$ cat config.mk
export PLATFORM = ihp-sg13g2
export DESIGN_NAME = imem_arbiter_flat
export DESIGN_NICKNAME = d
export VERILOG_FILES = /design/src/rtl/imem_arbiter_if.sv /design/src/rtl/imem_arbiter.sv /design/src/flat_wrapper.sv
export SDC_FILE = /design/constraint.sdc
export NUM_CORES = 1
export LEC_CHECK = 0
export BUFFER_PORTS_ARGS = -buffer_cell sg13g2_buf_2
export CORE_MARGIN = 30
export CORE_UTILIZATION = 40
export DETAILED_ROUTE_END_ITERATION = 8
export PLACE_DENSITY = 0.66
export SLEW_MARGIN = 20
export SYNTH_ARGS = -nofsm -noshare
export SYNTH_HDL_FRONTEND = slang
export SYNTH_SLANG_ARGS = --single-unit
export TNS_END_PERCENT = 10
$ cat constraint.sdc
create_clock -name clk -period 1.6 [get_ports clk]
set_clock_uncertainty 0.2 [all_clocks]
set_input_delay 0.16 -clock clk [delete_from_list [all_inputs] [get_ports clk]]
set_output_delay 0.16 -clock clk [all_outputs]
set_load 0.1 [all_outputs]
$ cat src/rtl/imem_arbiter_if.sv
// Request/response bundle between the fetch and load requesters, the shared ROM port and
// the arbiter. The arbiter uses the slave modport; the requester/ROM side uses master.
interface imem_arbiter_if;
    logic        f_req_valid;
    logic        f_req_ready;
    logic [13:0] f_req_addr;
    logic        f_flush;
    logic        f_resp_valid;
    logic [31:0] f_resp_data;
    logic        f_resp_err;

    logic        l_req_valid;
    logic        l_req_ready;
    logic [13:0] l_req_addr;
    logic        l_resp_valid;
    logic [31:0] l_resp_data;
    logic        l_resp_err;

    logic [13:0] imem_addr;
    logic [31:0] imem_data;

    modport slave (
        input  f_req_valid, f_req_addr, f_flush, l_req_valid, l_req_addr, imem_data,
        output f_req_ready, f_resp_valid, f_resp_data, f_resp_err,
               l_req_ready, l_resp_valid, l_resp_data, l_resp_err, imem_addr
    );

    modport master (
        output f_req_valid, f_req_addr, f_flush, l_req_valid, l_req_addr, imem_data,
        input  f_req_ready, f_resp_valid, f_resp_data, f_resp_err,
               l_req_ready, l_resp_valid, l_resp_data, l_resp_err, imem_addr
    );
endinterface

$ cat src/rtl/imem_arbiter.sv
// Arbitrates the single combinational ROM read port between fetch (F) and load (L).
// Load wins ties, but a streak counter forces an F grant after MAX_STREAK L grants.
module imem_arbiter #(
    parameter int unsigned ROM        = 15872,
    parameter int unsigned MAX_STREAK = 4
) (
    input logic           clk,
    input logic           reset,
    imem_arbiter_if.slave bus
);
    typedef enum logic [1:0] {OwnNone, OwnF, OwnL} owner_e;

    localparam logic [3:0] StreakMax = 4'(MAX_STREAK);

    owner_e      owner_q, owner_d;
    logic [3:0]  streak_q, streak_d;
    logic [13:0] last_addr_q, sel_addr, drv_addr;
    logic [31:0] f_data_q, l_data_q;
    logic        f_err_q, l_err_q;
    logic        f_elig, l_elig, grant_f, grant_l, in_range;

    // A flushing fetch is not eligible; ready outputs stay low throughout reset.
    always_comb begin
        f_elig   = bus.f_req_valid && !bus.f_flush && !reset;
        l_elig   = bus.l_req_valid && !reset;
        grant_l  = l_elig && !(f_elig && (streak_q == StreakMax));
        grant_f  = f_elig && !grant_l;
        sel_addr = grant_l ? bus.l_req_addr : bus.f_req_addr;
        in_range = 32'(sel_addr) < ROM;
        drv_addr = (grant_f || grant_l) ? (in_range ? sel_addr : '0) : last_addr_q;
    end

    always_comb begin
        streak_d = streak_q;
        if (grant_f || !bus.f_req_valid) begin
            streak_d = '0;
        end else if (grant_l && (streak_q < StreakMax)) begin
            streak_d = streak_q + 4'd1;
        end
    end

    // Owner state register
    always_ff @(posedge clk) begin
        if (reset) begin
            owner_q <= OwnNone;
        end else begin
            owner_q <= owner_d;
        end
    end

    always_comb begin
        owner_d = OwnNone;
        if (grant_l) begin
            owner_d = OwnL;
        end else if (grant_f) begin
            owner_d = OwnF;
        end
    end

    always_comb begin
        bus.f_req_ready  = grant_f;
        bus.l_req_ready  = grant_l;
        bus.imem_addr    = drv_addr;
        bus.f_resp_valid = (owner_q == OwnF) && !bus.f_flush && !reset;
        bus.l_resp_valid = (owner_q == OwnL) && !reset;
        bus.f_resp_data  = f_data_q;
        bus.f_resp_err   = f_err_q;
        bus.l_resp_data  = l_data_q;
        bus.l_resp_err   = l_err_q;
    end

    always_ff @(posedge clk) begin
        if (reset) begin
            streak_q    <= '0;
            last_addr_q <= '0;
            f_data_q    <= '0;
            f_err_q     <= 1'b0;
            l_data_q    <= '0;
            l_err_q     <= 1'b0;
        end else begin
            streak_q    <= streak_d;
            last_addr_q <= drv_addr;
            if (grant_f) begin
                f_data_q <= in_range ? bus.imem_data : '0;
                f_err_q  <= !in_range;
            end
            if (grant_l) begin
                l_data_q <= in_range ? bus.imem_data : '0;
                l_err_q  <= !in_range;
            end
        end
    end
endmodule
$ cat src/flat_wrapper.sv
// flat-port wrapper written by rule: the top's interface ports become plain ports
module imem_arbiter_flat 
#(
    parameter int unsigned ROM        = 15872,
    parameter int unsigned MAX_STREAK = 4
)
  (clk, reset, bus_f_req_valid, bus_f_req_addr, bus_f_flush, bus_l_req_valid, bus_l_req_addr, bus_imem_data, bus_f_req_ready, bus_f_resp_valid, bus_f_resp_data, bus_f_resp_err, bus_l_req_ready, bus_l_resp_valid, bus_l_resp_data, bus_l_resp_err, bus_imem_addr);
  imem_arbiter_if bus_i ();
  input logic clk;
  input logic reset;
  input wire logic [$bits(bus_i.f_req_valid)-1:0] bus_f_req_valid;
  input wire logic [$bits(bus_i.f_req_addr)-1:0] bus_f_req_addr;
  input wire logic [$bits(bus_i.f_flush)-1:0] bus_f_flush;
  input wire logic [$bits(bus_i.l_req_valid)-1:0] bus_l_req_valid;
  input wire logic [$bits(bus_i.l_req_addr)-1:0] bus_l_req_addr;
  input wire logic [$bits(bus_i.imem_data)-1:0] bus_imem_data;
  output wire logic [$bits(bus_i.f_req_ready)-1:0] bus_f_req_ready;
  output wire logic [$bits(bus_i.f_resp_valid)-1:0] bus_f_resp_valid;
  output wire logic [$bits(bus_i.f_resp_data)-1:0] bus_f_resp_data;
  output wire logic [$bits(bus_i.f_resp_err)-1:0] bus_f_resp_err;
  output wire logic [$bits(bus_i.l_req_ready)-1:0] bus_l_req_ready;
  output wire logic [$bits(bus_i.l_resp_valid)-1:0] bus_l_resp_valid;
  output wire logic [$bits(bus_i.l_resp_data)-1:0] bus_l_resp_data;
  output wire logic [$bits(bus_i.l_resp_err)-1:0] bus_l_resp_err;
  output wire logic [$bits(bus_i.imem_addr)-1:0] bus_imem_addr;
  assign bus_i.f_req_valid = bus_f_req_valid;
  assign bus_i.f_req_addr = bus_f_req_addr;
  assign bus_i.f_flush = bus_f_flush;
  assign bus_i.l_req_valid = bus_l_req_valid;
  assign bus_i.l_req_addr = bus_l_req_addr;
  assign bus_i.imem_data = bus_imem_data;
  assign bus_f_req_ready = bus_i.f_req_ready;
  assign bus_f_resp_valid = bus_i.f_resp_valid;
  assign bus_f_resp_data = bus_i.f_resp_data;
  assign bus_f_resp_err = bus_i.f_resp_err;
  assign bus_l_req_ready = bus_i.l_req_ready;
  assign bus_l_resp_valid = bus_i.l_resp_valid;
  assign bus_l_resp_data = bus_i.l_resp_data;
  assign bus_l_resp_err = bus_i.l_resp_err;
  assign bus_imem_addr = bus_i.imem_addr;
  imem_arbiter #(.ROM(ROM), .MAX_STREAK(MAX_STREAK)) u_core (.clk(clk), .reset(reset), .bus(bus_i));
endmodule
==> results.toml, run 1 <==
[outcome]
status = "complete, but fails checks"
violations = "fanout limit, setup timing"

[routing]
initialDrtViolationCount = 199
vias_per_cell = 5.224
firstDrtPassIters = 4
wl_per_cell_um = 25.29
drc = 0
drtAntennaViolNets = 0
vias = 4362
routed_wl_mm = 21.12

[sta]
clock.fmax_mhz = 514.0
worst_slack_ps = -345.6
post-route-period-util_pct = 121.6
fanout_violations = 1
finalSetupViolCount = 23
finalSetupTns_ps = -4807
slew_headroom_pct = 89.68
finalHoldViolCount = 0
tightest_slew_ps = 258.8
slew_viol_final = 0
fin_crit_ps = 1946
rsz0062_at_grt = "yes"

[worst_setup_path]
cp_cell_sequence = "nand2b_2, buf_1, o21ai_1, buf_2, nand2_2, inv_4, a22oi_1, o21ai_1, buf_2, buf_16"
critPathTopFamily = "buffers and inverters"
path_buf_inv = 5
arrival_ps = 1590
setup.worst_path.class = "register to output pin"
rr_endpoint = "u_core.bus.l_resp_data[2]"
worstPathMaxFanout = 5
crit_path_end_kind = "output pin"
cp_slowest_cell = "dfrbpq_1"
rr_worst_depth = 11
crit_path_end = "bus_imem_addr[12]"
critPathMaxStageDelay_ps = 170
cp.depth = 10
startpoint_type = "register"
critPathLaunch = "u_core.streak_q[1]"
r2r_slack_ps = -60
worstPathRequired_ps = 1240
reg2reg_from = "u_core.streak_q[3]"

[final_layout]
syn_to_final_growth_pct = 59.22
layout-drive-gt1-share_pct = 27.78
layout_common_cells = "149 x buf_2, 86 x tiehi, 84 x dfrbpq_1, 83 x nand2_1, 57 x dlygate4sd3_1"
ff_latch_area_mm2 = 0.004217
instances_no_fill = 835
nFillCells = 964
nets = 892
layout_commonest_cell = "buf_2"
multi_input_area_mm2 = 0.002892
diodes = 0

[grt]
grt_pass1_vias = 4547
grt_pass1_wl_mm = 31.43
grt-busiest-layer = "Metal2"
antenna_found_initial = 0
grt_use_metal2_pct = 18.07
grt_usage_pct = 7.160
use_metal3_pct = 11.27
grt_util_metal4_pct = 0
grt_max_degree = 17
overflow = 0

[clock_network]
numCtsBuffers = 17
root_buffer = "buf_4"
path_clk_slew_ps = 40
cts_num_sinks = 86
cts_tree = "built"
cts-htree-levels = 4
clk_latency_ps = 330
clockBufferDepth = 2

[pwr]
leakage_nw = 508.9
power_density_mw_per_mm2 = 459.7
ir_drop_mv = 8.198

[place]
port-buffer-count = 148
routabilityCongestion = 0.5819
place_hpwl_mm = 16.83
placed_cells = 737

[yosys]
synth.yosys.seq_area_share_pct = 55.25
synth_seq_cells = 86
synth_cell_types = 33
synth_cells = 469
netlist_area_mm2 = 0.007626
yosys_warnings = 1
synth.avg_cell_area_um2 = 16.26
dominantRegCellSynth = "dfrbpq_1"

[floorplanning]
taps = 0
core-area_mm2 = 0.01875
start_util_pct = 40.68
die_area_mm2 = 0.03923
top_level_ports = 149
die_w_um = 198.1
std_cell_rows = 36
die_y_um = 198.1

[flow_run]
drv_cap = 0

[worst_hold_path]
hold_class = "input port to register"
==> area by class of cell <==
class,count,area share [%]
flip-flops and latches,86,34.73
repair buffers,287,30.56
multi-input cells,304,23.82
tie cells,86,5.140
clock buffers,17,3.228
inverters,45,2.077
clock inverters,10,0.4483
==> registers in the layout (all words and copies together), names as in the netlist <==
signal	cells
u_core.bus.l_resp_err	1
u_core.last_addr_q	14
u_core.bus.f_resp_data	32
u_core.bus.f_resp_err	1
u_core.bus.l_resp_data	32
u_core.owner_q	2
u_core.streak_q	4
==> logic make-up (layout without fill, tap and decap cells) <==
kind of cell              count (synthesis)  after routing  synth area share [%]
and+or+nand+nor                         177            177                 20.08
buffers and inverters                    78            359                 7.400
other                                     1             86               0.09518
AOI/OAI and AO/OA                       124            124                 16.55
xor gates and xnor gates                  2              2                0.3807
muxes                                     1              1                0.2379
DFF                                      86             86                 55.25
==> stage by stage <==
stage | power [mW] | hold slack (ps) | util, % | setup slack, ps | area [µm²]
3_5_place_dp | 4.176 | 76.90 | 55.80 | -53.93 | 10460
4_1_cts | 5.598 | 0.5752 | 63.62 | -325.4 | 11930
5_1_grt | 5.763 | 9.369 | 64.77 | -426.3 | 12140
6_report | 5.582 | 26.22 | 64.77 | -345.6 | 12140
2_1_floorplan | 3.766 | 62.62 | - | -406.8 | 8257
3_3_place_gp | 4.164 | 71.70 | 55.76 | -46.93 | 10450
==> worst min path at each step <==
| stage | to | from | slack, ps | cells after the start |
|---|---|---|---|---|
| floorplan | u_core.last_addr_q[12] | u_core.last_addr_q[12] | 60 | 2 |
| global placement | u_core.bus.f_resp_data[0] | u_core.bus.f_resp_data[0] | 70 | 2 |
| detailed placement | u_core.bus.f_resp_data[5] | u_core.bus.f_resp_data[5] | 80 | 2 |
| CTS | u_core.last_addr_q[7] | bus_l_req_addr[7] | 0.6 | 5 |
| global route | u_core.last_addr_q[10] | bus_l_req_addr[10] | 9 | 5 |
| finish | u_core.last_addr_q[10] | bus_l_req_addr[10] | 30 | 5 |
==> cell usage after synthesis, types with 2 or more instances <==
| library cell | n | area share (%) |
|---|---|---|
| dfrbpq_1 | 86 | 55 |
| nand2_1 | 84 | 8.0 |
| o21ai_1 | 44 | 5.2 |
| inv_1 | 43 | 3.1 |
| a21oi_1 | 41 | 4.9 |
| nand3_1 | 34 | 4.0 |
| buf_2 | 17 | 2.0 |
| a21o_1 | 15 | 2.5 |
| a22oi_1 | 13 | 1.8 |
| a21oi_2 | 11 | 2.1 |
| buf_1 | 11 | 1.0 |
| nor2_1 | 10 | 0.95 |
| nor3_1 | 10 | 1.2 |
| and3_1 | 8 | 1.3 |
| and2_1 | 7 | 0.83 |
| nand2b_1 | 5 | 0.59 |
| buf_4 | 4 | 0.76 |
| nor3_2 | 4 | 0.86 |
| and4_1 | 3 | 0.57 |
| nor2b_1 | 3 | 0.36 |
| inv_2 | 2 | 0.19 |
| nand2_2 | 2 | 0.29 |
| nand4_1 | 2 | 0.29 |
==> worst register-to-register path, delay by kind of cell (launching register included) <==
family,cells,stage delay [ps]
compound gates,1,80
buf+inv,6,540
flops,1,190
simple gates,4,540
==> power breakdown <==
| part | internal, mW | switching, mW |
|---|---|---|
| Combinational | 0.428 | 0.737 |
| Clock | 0.772 | 0.553 |
| Sequential | 3.05 | 0.0392 |
| Total | 4.25 | 1.33 |
==> metal layers <==
| metal | vias to the layer above | part of all wire, % | wire [µm] |
|---|---|---|---|
| Metal5 | - | 0 | 0 |
| Metal4 | 0 | 1.9 | 401 |
| Metal3 | 94 | 42 | 8953 |
| Metal2 | 1994 | 56 | 11770 |
| Metal1 | 2274 | - | - |
==> timing repair <==
action / 4_1_cts / 5_1_grt
pin swaps: 4 / 21
hold buffers: 57 / 0
setup endpoints to repair: 34 / 48
endpoints found under the hold margin: 82 / 0
resized for setup: 15 / 22
setup buffers: 4 / 10
No activity file was read; power rests on OpenSTA's default activity.
==> run 2, diff against run 1 <==
--- a/config.mk
+++ b/config.mk
@@ -5,11 +5,10 @@
 export SDC_FILE = /design/constraint.sdc
 export NUM_CORES = 1
 export LEC_CHECK = 0
-export BUFFER_PORTS_ARGS = -buffer_cell sg13g2_buf_2
 export CORE_MARGIN = 30
-export CORE_UTILIZATION = 40
+export CORE_UTILIZATION = 31
 export DETAILED_ROUTE_END_ITERATION = 8
-export PLACE_DENSITY = 0.66
+export DONT_BUFFER_PORTS = 1
 export SLEW_MARGIN = 20
 export SYNTH_ARGS = -nofsm -noshare
 export SYNTH_HDL_FRONTEND = slang
==> run 2 against run 1 <==
Compared with the run above:
- the run still ends with fanout limit, setup timing unresolved
- setup slack improved by 61 ps
- critical path depth decreased by 3
- design area decreased by 4.6%
- final cell count decreased by 8.3%
- clock-buffer cell count unchanged
- critical path type unchanged
- highest routed layer is now Metal5
==> results.toml, run 2 (synthesized netlist as in run 1, its figures left out) <==
[clock_network]
numCtsBuffers = 17
clockBufferDepth = 2
cts_tree = "built"
cts_num_sinks = 86
cts-htree-levels = 4
clk_latency_ps = 290
path_clk_slew_ps = 30
root_buffer = "buf_8"

[sta]
slew_headroom_pct = 81.02
tightest_slew_ps = 475.8
clock.fmax_mhz = 530.6
worst_slack_ps = -284.6
post-route-period-util_pct = 117.8
finalHoldViolCount = 0
fin_crit_ps = 1885
finalSetupViolCount = 15
rsz0062_at_grt = "yes"
fanout_violations = 1
finalSetupTns_ps = -3787
slew_viol_final = 0

[final_layout]
fin_util_pct = 47.77
syn_to_final_growth_pct = 51.91
layout-drive-gt1-share_pct = 13.19
layout_common_cells = "103 x buf_1, 86 x tiehi, 84 x dfrbpq_1, 83 x nand2_1, 66 x dlygate4sd3_1"
multi_input_area_mm2 = 0.002912
nets = 823
layout_commonest_cell = "buf_1"
nFillCells = 1377
diodes = 0
ff_latch_area_mm2 = 0.004217

[floorplanning]
top_level_ports = 149
start_util_pct = 31.45
taps = 0
std_cell_rows = 41
core-area_mm2 = 0.02425
die_w_um = 216.8
die_area_mm2 = 0.04702
die_y_um = 216.8

[grt]
grt_max_degree = 17
grt_pass1_vias = 4253
grt_usage_pct = 6.220
overflow = 0
grt_pass1_wl_mm = 32.82
antenna_found_initial = 0

[routing]
vias = 4154
routed_wl_mm = 22.29
vias_per_cell = 5.423
drtAntennaViolNets = 0
drc = 0
wl_metal2_mm = 11.97
initialDrtViolationCount = 241
wl_metal4_um = 892
wl_metal3_mm = 9.422
firstDrtPassIters = 4
wl_per_cell_um = 29.09

[pwr]
leakage_nw = 889.0
power_density_mw_per_mm2 = 545.4
ir_drop_mv = 7.584
power_mw = 6.318

[worst_setup_path]
worstPathMaxFanout = 6
setup.worst_path.class = "register to output pin"
arrival_ps = 1520
worstPathRequired_ps = 1240
crit_path_end_kind = "output pin"
startpoint_type = "register"

[outcome]
violations = "fanout limit, setup timing"
status = "complete, but fails checks"

[place]
port-buffer-count = 0
place_hpwl_mm = 17.22
routabilityCongestion = 0.5728

[flow_run]
drv_cap = 0

[worst_hold_path]
hold_class = "input port to register"
-- run 2: changes by cell type in the layout (fill, tap and decap cells not counted), sizes merged --
cell         delta
dlygate4sd3     +9
buf            -78
-- run 2: path summary, 6_finish.rpt --
check	from	end	slack [ps]	cells past startpoint
max	u_core.streak_q[1]	bus_imem_addr[4]	-280	7
min	bus_f_req_addr[12]	u_core.bus.f_resp_err	20	4
max reg2reg	u_core.streak_q[1]	u_core.bus.l_resp_data[21]	10	9
min reg2reg	u_core.bus.f_resp_data[5]	u_core.bus.f_resp_data[5]	80	2
-- run 2: what timing repair did --
item	4_1_cts	5_1_grt
setup buffers	7	4
endpoints found under the hold margin	83	0
resized for setup	18	36
gates cloned	0	0
setup endpoints to repair	46	56
hold buffers	66	0
pin swaps	8	20
-- run 2: area by class of cell --
class | count | area share [%]
Multi-Input combinational cell | 304 | 25.14
Sequential cell | 86 | 36.40
Clock inverter | 10 | 0.4699
Clock buffer | 17 | 6.468
Tie cell | 86 | 5.388
Timing Repair Buffer | 218 | 23.93
Inverter | 45 | 2.208
-- run 2: power by group --
group	switching [mW]	internal, mW	total [mW]
Clock	0.682	1.51	2.20
Combinational	0.717	0.310	1.03
Sequential	0.0391	3.06	3.10
-- run 2: per-layer routing --
layer | vias up | share of wire [%] | global-route usage (%)
Metal5 | - | 0.0090 | 0
Metal4 | 2 | 4.0 | 0.2196
Metal3 | 151 | 42 | 9.546
Metal2 | 1867 | 54 | 15.81
Metal1 | 2134 | - | -
-- run 2: worst max-delay path, stage by stage (launching register included) --
cell and delay (ps):
dfrbpq_2 180, nand2b_1 120, or4_1 290, and4_1 170, or2_2 160, buf_8 100
a21oi_2 80, buf_8 120
-- run 2: per-stage QoR --
stage	cell area [µm²]	hold slack, ps	setup slack [ps]	cells
floorplan	8257	62.62	-406.8	554
global placement	9299	68.08	18.59	661
detailed placement	9299	72.70	-45.63	661
CTS	11330	1.153	-248.7	760
global route	11580	24.60	-373.6	766
finish	11580	21.57	-284.6	766
